## src/rtl/spike_rate_decoder.sv

```systemverilog
`default_nettype none
// ============================================================================
// Module      : spike_rate_decoder
// Description : Counts spike edges per 2^WINDOW_LOG2-cycle window and, when
//               SPIKE_DECODER_ISI_EN is defined, measures the inter-spike interval.
// Revision    : 1.0 - initial release
// ============================================================================
module spike_rate_decoder #(
    parameter int WINDOW_LOG2 = 8
) (
    input  logic       clk,
    input  logic       rst,
    input  logic       en,
    input  logic       spike,
    output logic [7:0] rate,
    output logic       rate_valid,
    output logic [7:0] isi,
    output logic       isi_valid
);

    localparam logic [0:0]             c_IDLE     = 1'b0;
    localparam logic [0:0]             c_RUN      = 1'b1;
    localparam logic [WINDOW_LOG2-1:0] c_WIN_LAST = '1;
    localparam logic [7:0]             c_SAT      = 8'hFF;

    logic [0:0]             r_state;
    logic [0:0]             w_state_next;
    logic                   w_run;
    logic                   r_spike_q;
    logic                   w_edge;
    logic [WINDOW_LOG2-1:0] r_win_cnt;
    logic [7:0]             r_spk_cnt;
    logic [8:0]             w_spk_sum;
    logic                   w_win_last;
    logic [7:0]             r_rate;
    logic                   r_rate_valid;

    always_ff @(posedge clk) begin
        if (rst) begin
            r_state   <= c_IDLE;
            r_spike_q <= 1'b0;
        end else begin
            r_state   <= w_state_next;
            r_spike_q <= spike;
        end
    end

    always_comb begin
        w_state_next = r_state;
        case (r_state)
            c_IDLE:  if (en)  w_state_next = c_RUN;
            c_RUN:   if (!en) w_state_next = c_IDLE;
            default: w_state_next = c_IDLE;
        endcase
    end

    // The transition takes effect in the cycle it is evaluated, so an edge
    // on the first enabled cycle after reset is already counted.
    always_comb begin
        w_run = 1'b0;
        case (w_state_next)
            c_RUN:   w_run = 1'b1;
            default: w_run = 1'b0;
        endcase
    end

    assign w_edge     = spike & ~r_spike_q;
    assign w_spk_sum  = {1'b0, r_spk_cnt} + {8'd0, w_edge};
    assign w_win_last = (r_win_cnt == c_WIN_LAST);

    always_ff @(posedge clk) begin
        if (rst) begin
            r_win_cnt    <= '0;
            r_spk_cnt    <= '0;
            r_rate       <= '0;
            r_rate_valid <= 1'b0;
        end else if (!w_run) begin
            r_win_cnt    <= '0;
            r_spk_cnt    <= '0;
            r_rate_valid <= 1'b0;
        end else begin
            r_win_cnt    <= r_win_cnt + 1'b1;
            r_rate_valid <= w_win_last;
            if (w_win_last) begin
                r_rate    <= w_spk_sum[8] ? c_SAT : w_spk_sum[7:0];
                r_spk_cnt <= '0;
            end else if (w_edge && (r_spk_cnt != c_SAT)) begin
                r_spk_cnt <= r_spk_cnt + 8'd1;
            end
        end
    end

    assign rate       = r_rate;
    assign rate_valid = r_rate_valid;

`ifdef SPIKE_DECODER_ISI_EN
    logic [7:0] r_isi_cnt;
    logic       r_armed;
    logic [7:0] r_isi;
    logic       r_isi_valid;

    // The counter holds the distance to the previous edge, so loading 1 on an
    // edge makes it read d when the next edge arrives d cycles later.
    always_ff @(posedge clk) begin
        if (rst) begin
            r_isi_cnt   <= '0;
            r_armed     <= 1'b0;
            r_isi       <= '0;
            r_isi_valid <= 1'b0;
        end else if (!w_run) begin
            r_isi_cnt   <= '0;
            r_armed     <= 1'b0;
            r_isi_valid <= 1'b0;
        end else begin
            r_isi_valid <= w_edge & r_armed;
            if (w_edge) begin
                if (r_armed) r_isi <= r_isi_cnt;
                r_isi_cnt <= 8'd1;
                r_armed   <= 1'b1;
            end else if (r_armed && (r_isi_cnt != c_SAT)) begin
                r_isi_cnt <= r_isi_cnt + 8'd1;
            end
        end
    end

    assign isi       = r_isi;
    assign isi_valid = r_isi_valid;
`else
    assign isi       = '0;
    assign isi_valid = 1'b0;
`endif

endmodule
`default_nettype wire
```

## config.mk

```make
export PLATFORM = asap7
export DESIGN_NAME = spike_rate_decoder
export DESIGN_NICKNAME = d
export VERILOG_FILES = /design/src/rtl/spike_rate_decoder.sv
export SDC_FILE = /design/constraint.sdc
export NUM_CORES = 1
export LEC_CHECK = 0
export ABC_CLOCK_PERIOD_IN_PS = 180
export BUFFER_PORTS_ARGS = -buffer_cell BUFx2_ASAP7_75t_R
export CAP_MARGIN = 20
export CELL_PAD_IN_SITES_DETAIL_PLACEMENT = 1
export CELL_PAD_IN_SITES_GLOBAL_PLACEMENT = 1
export CORE_ASPECT_RATIO = 1.4
export CORE_MARGIN = 1
export CORE_UTILIZATION = 35
export CORNER = BC
export CTS_CLUSTER_SIZE = 20
export DETAILED_ROUTE_END_ITERATION = 8
export GPL_TIMING_DRIVEN = 0
export PLACE_DENSITY = 0.74
export RECOVER_POWER = 50
export SYNTH_ARGS = -nofsm -noshare
export SYNTH_HDL_FRONTEND = slang
export SYNTH_SLANG_ARGS = --single-unit
```

## constraint.sdc

```tcl
# times in ps, capacitances in fF
create_clock -name clk -period 180 [get_ports clk]
set_input_delay 18 -clock clk [delete_from_list [all_inputs] [get_ports clk]]
set_output_delay 18 -clock clk [all_outputs]
set_load 5 [all_outputs]
```

==> results of run 1 <==
==> final cells by class <==
type                       instances  area, sq um
buffer                            12        0.948
sequential                        26         7.60
timing repair buffer              23         1.76
tap                               60         1.75
fill                             320         26.1
inverter                          14        0.612
tie                                9        0.394
clock buffer                       4        0.335
multi-input combinational         77         7.76
==> worst reg2reg max path, stage delays in order (launching register included) <==
cell and delay [ps]:
DFFHQNx1_ASAP7_75t_R 43, OR5x1_ASAP7_75t_R 38, OR5x1_ASAP7_75t_R 46, BUFx6f_ASAP7_75t_R 21
NAND2x1_ASAP7_75t_R 8, OA211x2_ASAP7_75t_R 20
==> per-layer routing <==
metal | up-vias | share of wire (%) | global-route usage (%)
M7 | - | 0 | 0
M6 | 0 | 0 | 0
M5 | 0 | 6.1 | 2.33
M4 | 21 | 3.4 | 1.49
M3 | 33 | 57 | 12.7
M2 | 631 | 33 | 8.40
M1 | 481 | - | -
==> cell usage in the layout, fill, tap and decap left out, drive strengths merged, types with 2 or more instances in the layout <==
master / count
AND2: 11
AND3: 12
AO21: 4
AOI21: 3
BUF: 39
DFFHQN: 26
INV: 14
NAND2: 12
NOR2: 4
OA21: 4
OA211: 3
OAI21: 2
OR2: 6
OR3: 4
OR4: 3
OR5: 3
TIELO: 9
==> logic make-up after synthesis <==
kind of cell | count (synthesis) | synth area share (%)
DFF | 26 | 44.9
xor gates and xnor gates | 2 | 1.90
AOI/OAI and AO/OA | 19 | 12.9
other | 1 | 0.259
and+or+nand+nor | 56 | 30.8
buffers and inverters | 26 | 9.24
==> what timing repair did <==
action,in CTS,in global routing
resized for setup,1,1
gates cloned,0,1
hold buffers,3,0
setup buffers,6,1
setup endpoints to repair,13,13
pin swaps,2,4
endpoints found under the hold margin,5,0
==> final timing paths <==
| check | slack [ps] | cells after the start | startpoint | endpoint |
|---|---|---|---|---|
| worst min-delay path | 4 | 3 | spike | r_spike_q$_SDFF_PP0_ |
| worst min register to register | 49 | 2 | r_win_cnt[6]$_SDFF_PP0_ | r_win_cnt[6]$_SDFF_PP0_ |
| worst max-delay path | -2 | 5 | r_win_cnt[3]$_SDFF_PP0_ | rate[0]$_SDFFE_PP0P_ |
| worst max register to register | -2 | 5 | r_win_cnt[3]$_SDFF_PP0_ | rate[0]$_SDFFE_PP0P_ |
==> registers in the layout, summed over array words and instances, names as in the netlist <==
signal and cells:
r_spk_cnt 8, r_spike_q 1, rate 8, rate_valid 1
r_win_cnt 8
==> metrics by stage <==
stage	utilization (%)	setup slack [ps]	std cells	TNS, ps	hold WS (ps)
final	44.8	-1.54	225	-4.40	4.30
after global routing	44.8	-5.92	225	-28.9	2.23
after CTS	44.4	-1.82	223	-4.59	3.67
after detailed placement	42.0	-19.6	210	-140	34.8
after global placement	42.0	-18.0	210	-109	34.3
after floorplan	-	-9.40	138	-40.2	18.0
==> power breakdown <==
group,internal [mW],total [mW],switching (mW)
Combinational,0.0125,0.0317,0.0191
Sequential,0.218,0.220,0.00133
Clock,0.0362,0.104,0.0674
Total,0.267,0.355,0.0878
==> metrics.txt, run 1 <==
status=complete, but fails checks; failing checks=negative setup slack; Worst Path Class, Setup=reg2reg; routability-driven placement congestion ratio=0.502; Critical Path RT=~210 ps; CTS HTree Levels=1; number of failing hold endpoints at the final stage=0; number of input and output port buffers inserted=12; total length of routed wires=around 330 um; DRC errors left=0; most repeated library cell on the critical path=OR5x1_ASAP7_75t_R; Critical Path, Cell by Cell=OR5x1 > OR5x1 > BUFx6f > NAND2x1 > OA211x2; die footprint=80.4 sq um; mean routed wirelength per cell=roughly 1.5 um; kind of cell adding the most delay to the critical path=simple AND/OR/NAND/NOR gates; placed cell area=~20 sq um; wire length the detailed router placed on M2=approximately 110 um; most common flop cell mapped by yosys=DFFHQNx1_ASAP7_75t_R; total clock sinks=26; worst ir drop on vdd=around 4.4 mV; overflow left after global routing=0; post-detail-place hpwl=between 200 and 250 um; Clock Tree Root=BUFx2_ASAP7_75t_R; PnR worst setup slack=-1.54 ps; maximum clock frequency=5510 MHz; RSZ-0062 raised after global routing=yes; share of final-layout standard cells stronger than drive strength 1=41.8%; area fraction of the dominant cell type after synthesis=44.9%; area growth from synthesis to layout=25.3%; power consumption=355 uW; number of top-level pins=22; Period minus WS final=roughly 180 ps; data arrival time at the worst-slack endpoint=213 ps; highest-delay cell along the critical path=OR5x1_ASAP7_75t_R; insertion delay of the later-clocked pin in the worst-skew pair=roughly 38 ps; Ant. Diodes=0; Synth Instances=130; number of buffers created by CTS=3; cell types occupying the most area after synthesis=DFFHQNx1_ASAP7_75t_R 45%, AND3x1_ASAP7_75t_R 6.2%, NAND2x1_ASAP7_75t_R 6.2%; first-pass GRT wire length=~520 um; clock input transition at the sequential cells of the worst setup and hold paths=32 ps; core area=roughly 47 sq um; vias per cell=~5.2; longest individual stage delay on the worst path=about 46 ps; worst-path fanout max=5; relative slew slack=between 70 and 80%; GR Util All Layers=~5.2%; leading area contributor after synthesis=DFFHQNx1_ASAP7_75t_R; total iterations of the first detailed-routing run=2; Buf+Inv Stages, Crit Path=1; number of global-route vias before repair=around 1.3k; Detailed Route Iter0 Violations=11; cell with the most instances after synthesis=DFFHQNx1_ASAP7_75t_R; kind of end point of the critical path=flip-flop; maximum clock path buffer count=2; Clock Skews=between 3 and 4 ps; largest net degree at the start of global routing=15; leak pwr=approximately 14 nW; number of nets still failing antenna checks after routing=0; post-synth cell types=26; setup-violating endpoint count in the final report=4; post-synthesis sequential area ratio=between 40% and 50%; PwrDens=roughly 17000 mW/mm^2; fin area=roughly 21 sq um; M4 WL post-DR=11 um; total number of vias=1166; max-slew violation count=0; summed instance area of the synthesized netlist=about 17 sq um; leading cell types by count after synthesis=26 x DFFHQNx1_ASAP7_75t_R, 14 x INVx1_ASAP7_75t_R, 12 x AND3x1_ASAP7_75t_R, 12 x NAND2x1_ASAP7_75t_R; fin nets=170; kind of start point of the critical path=flip-flop; actual transition at the worst max-transition pin=about 68 ps; CTS tree=built; mean cell area of the mapped netlist=about 0.13 sq um; path category of the worst min-delay check=in2reg; number of storage elements in the synthesis netlist=26; async set or reset register ratio after synthesis=0%; routed length on M3=between 150 and 200 um; count of standard-cell rows=30; max-cap violation count=0; count of warnings emitted by yosys=1; horizontal die dimension=approximately 7.9 um; overall die height=~10 um; Initial Utilization=a little over a third; post-route clock period utilization=101%
Power figures use the tool's default switching activity.
==> inputs of run 2 (changes only) <==
--- a/config.mk
+++ b/config.mk
@@ -5,7 +5,7 @@
 export SDC_FILE = /design/constraint.sdc
 export NUM_CORES = 1
 export LEC_CHECK = 0
-export ABC_CLOCK_PERIOD_IN_PS = 180
+export ABC_CLOCK_PERIOD_IN_PS = 200
 export BUFFER_PORTS_ARGS = -buffer_cell BUFx2_ASAP7_75t_R
 export CAP_MARGIN = 20
 export CELL_PAD_IN_SITES_DETAIL_PLACEMENT = 1
@@ -17,7 +17,7 @@
 export CTS_CLUSTER_SIZE = 20
 export DETAILED_ROUTE_END_ITERATION = 8
 export GPL_TIMING_DRIVEN = 0
-export PLACE_DENSITY = 0.74
+export PLACE_DENSITY = 0.72
 export RECOVER_POWER = 50
 export SYNTH_ARGS = -nofsm -noshare
 export SYNTH_HDL_FRONTEND = slang
==> constraint.sdc (replaced) <==
# times in ps, capacitances in fF
create_clock -name clk -period 200 [get_ports clk]
set_input_delay 20 -clock clk [delete_from_list [all_inputs] [get_ports clk]]
set_output_delay 20 -clock clk [all_outputs]
set_load 5 [all_outputs]
==> metrics.txt, run 2 (synthesis results as in run 1) <==
kind of end point of the critical path=flip-flop; total area of multi-input combinational cells=7.70 sq um (-0.75%); CTS tree=built; Post-Place Setup Slack=-1.98 ps (+17.6 ps); clock input transition at the sequential cells of the worst setup and hold paths=30 ps (about the same); total length of routed wires=295 um (-9.8%); longest individual stage delay on the worst path=53 ps (+7 ps); most used cells in the layout excluding fill and tap cells=28 x BUFx2_ASAP7_75t_R, 26 x DFFHQNx1_ASAP7_75t_R, 14 x INVx1_ASAP7_75t_R; area growth from synthesis to layout=20.3%; routability-driven placement congestion ratio=0.491 (-2.3%); fin nets=162 (-4.7%); total iterations of the first detailed-routing run=2 (unchanged); RSZ-0062 raised after global routing=no; count of standard-cell rows=30 (unchanged); path category of the worst min-delay check=in2reg; max-slew violation count=0 (unchanged); total instance count after detailed placement=210 (unchanged); count of non-filler cells in the finished layout=216 (-4.0%); Worst Path Class, Setup=reg2reg; mean routed wirelength per cell=1.37 um (-6.0%); number of nets still failing antenna checks after routing=0 (unchanged); fin area=20.3 sq um (-4.0%); actual transition at the worst max-transition pin=67.4 ps (-0.779 ps); Critical Path, Cell by Cell=OR5x1 > OR5x1 > BUFx6f > NAND2x1 > OA211x2; GR Util All Layers=4.82% (-0.38 points); data arrival time at the worst-slack endpoint=222 ps (+9 ps); maximum clock frequency=5180 MHz (-6.0%); max-cap violation count=0 (unchanged); core area=47.2 sq um (unchanged); Initial Utilization=35.7% (unchanged); leak pwr=12.5 nW (-8.4%); post-route clock period utilization=96.6% (-4.3 points); placed cell area=19.9 sq um (unchanged); number of failing hold endpoints at the final stage=0 (unchanged); Ant. Diodes=0 (unchanged); most common cell after layout, fill and taps aside=BUFx2_ASAP7_75t_R; overflow left after global routing=0 (unchanged); number of global-route vias before repair=1163 (-8.6%); most repeated library cell on the critical path=OR5x1_ASAP7_75t_R; relative slew slack=78.9% (+0.24 points); register area=7.58 sq um (-0.19%); highest-delay cell along the critical path=DFFHQNx1_ASAP7_75t_R; vias per cell=5.05 (-2.5%); worst ir drop on vdd=5.02 mV (+13%); CTS HTree Levels=1 (unchanged); total clock sinks=26 (unchanged); total number of vias=1091 (-6.4%); setup-violating endpoint count in the final report=0 (-4); status=complete, no violations; largest net degree at the start of global routing=14 (-1); number of buffers created by CTS=3 (unchanged); insertion delay of the later-clocked pin in the worst-skew pair=37 ps (about the same); Period minus WS final=193 ps (+11.6 ps); PnR worst setup slack=6.86 ps (+8.40 ps); horizontal die dimension=7.87 um (unchanged); overall die height=10.2 um (unchanged); die footprint=80.4 sq um (unchanged); Clock Skews=3.06 ps (-0.436 ps); first-pass GRT wire length=482 um (-6.6%); number of top-level pins=22 (unchanged); number of input and output port buffers inserted=12 (unchanged); FILL cells=323 (+0.94%); Clock Tree Root=BUFx2_ASAP7_75t_R; share of final-layout standard cells stronger than drive strength 1=37.2% (-4.6 points); maximum clock path buffer count=2 (unchanged); Critical Path RT=229 ps (+17 ps); worst-path fanout max=10 (+5); PwrDens=14900 mW/mm^2 (-11%); kind of start point of the critical path=flip-flop; DRC errors left=0 (unchanged); Detailed Route Iter0 Violations=21 (+10); post-detail-place hpwl=231 um (-2.3%)
==> run 2: cell count changes in the layout (fill, tap and decap cells not counted) <==
cell                  delta
NAND2x1_ASAP7_75t_R      +1
NAND2x2_ASAP7_75t_R      -1
BUFx3_ASAP7_75t_R        -5
DFFHQNx2_ASAP7_75t_R     -1
DFFHQNx1_ASAP7_75t_R     +1
BUFx4f_ASAP7_75t_R       -1
BUFx2_ASAP7_75t_R        -3
==> run 2: per-stage QoR <==
stage,util [%],hold WS (ps),total power [mW],setup TNS (ps)
5_1_grt,43.0,0.319,0.309,0
3_3_place_gp,42.0,36.2,0.231,0
2_1_floorplan,-,20.0,0.227,0
3_5_place_dp,42.0,36.8,0.231,-4.72
4_1_cts,43.0,1.08,0.304,0
6_report,43.0,0.518,0.302,0
==> run 2: final timing paths <==
check	from	endpoint	slack, ps	cells after the start
min reg2reg	r_win_cnt[4]$_SDFF_PP0_	r_win_cnt[4]$_SDFF_PP0_	46	2
max reg2reg	r_win_cnt[0]$_SDFF_PP0_	rate[0]$_SDFFE_PP0P_	7	5
min	rst	rate_valid$_SDFF_PP0_	0.5	2
max	r_win_cnt[0]$_SDFF_PP0_	rate[0]$_SDFFE_PP0P_	7	5
==> run 2: layout make-up <==
class / count / share of cell area, %
timing repair buffer: 15 / 5.46
buffer: 12 / 4.67
multi-input combinational: 77 / 37.9
clock buffer: 3 / 1.08
tap: 60 / 8.61
sequential: 26 / 37.3
inverter: 14 / 3.02
tie: 9 / 1.94
==> run 2: routing by layer <==
layer / track usage, % / up-vias / routed length [um]
M1: - / 464 / -
M2: 8.19 / 578 / 99
M3: 11.1 / 27 / 165
M4: 1.65 / 22 / 12
M5: 2.38 / 0 / 18
M6: 0 / 0 / 0
M7: 0 / - / 0
==> run 2: worst max-delay path, delay by kind of cell, from the launching register on <==
family,cells,cell delay (ps)
AOI/OAI and AO/OA,1,20
buffers and inverters,1,21
DFF,1,53
and+or+nand+nor,3,90
==> run 2: power breakdown <==
| part | switching, mW | internal (mW) | total (mW) |
|---|---|---|---|
| Clock | 0.0567 | 0.0207 | 0.0774 |
| Combinational | 0.0160 | 0.0102 | 0.0263 |
| Sequential | 0.00200 | 0.196 | 0.198 |
| Total | 0.0747 | 0.227 | 0.302 |
==> run 2: repair_timing <==
action                                  CTS  global route
endpoints found under the setup margin    4             0
setup buffers                             1             0
resized for setup                         1             0
hold buffers                              2             0
endpoints found under the hold margin     3             0
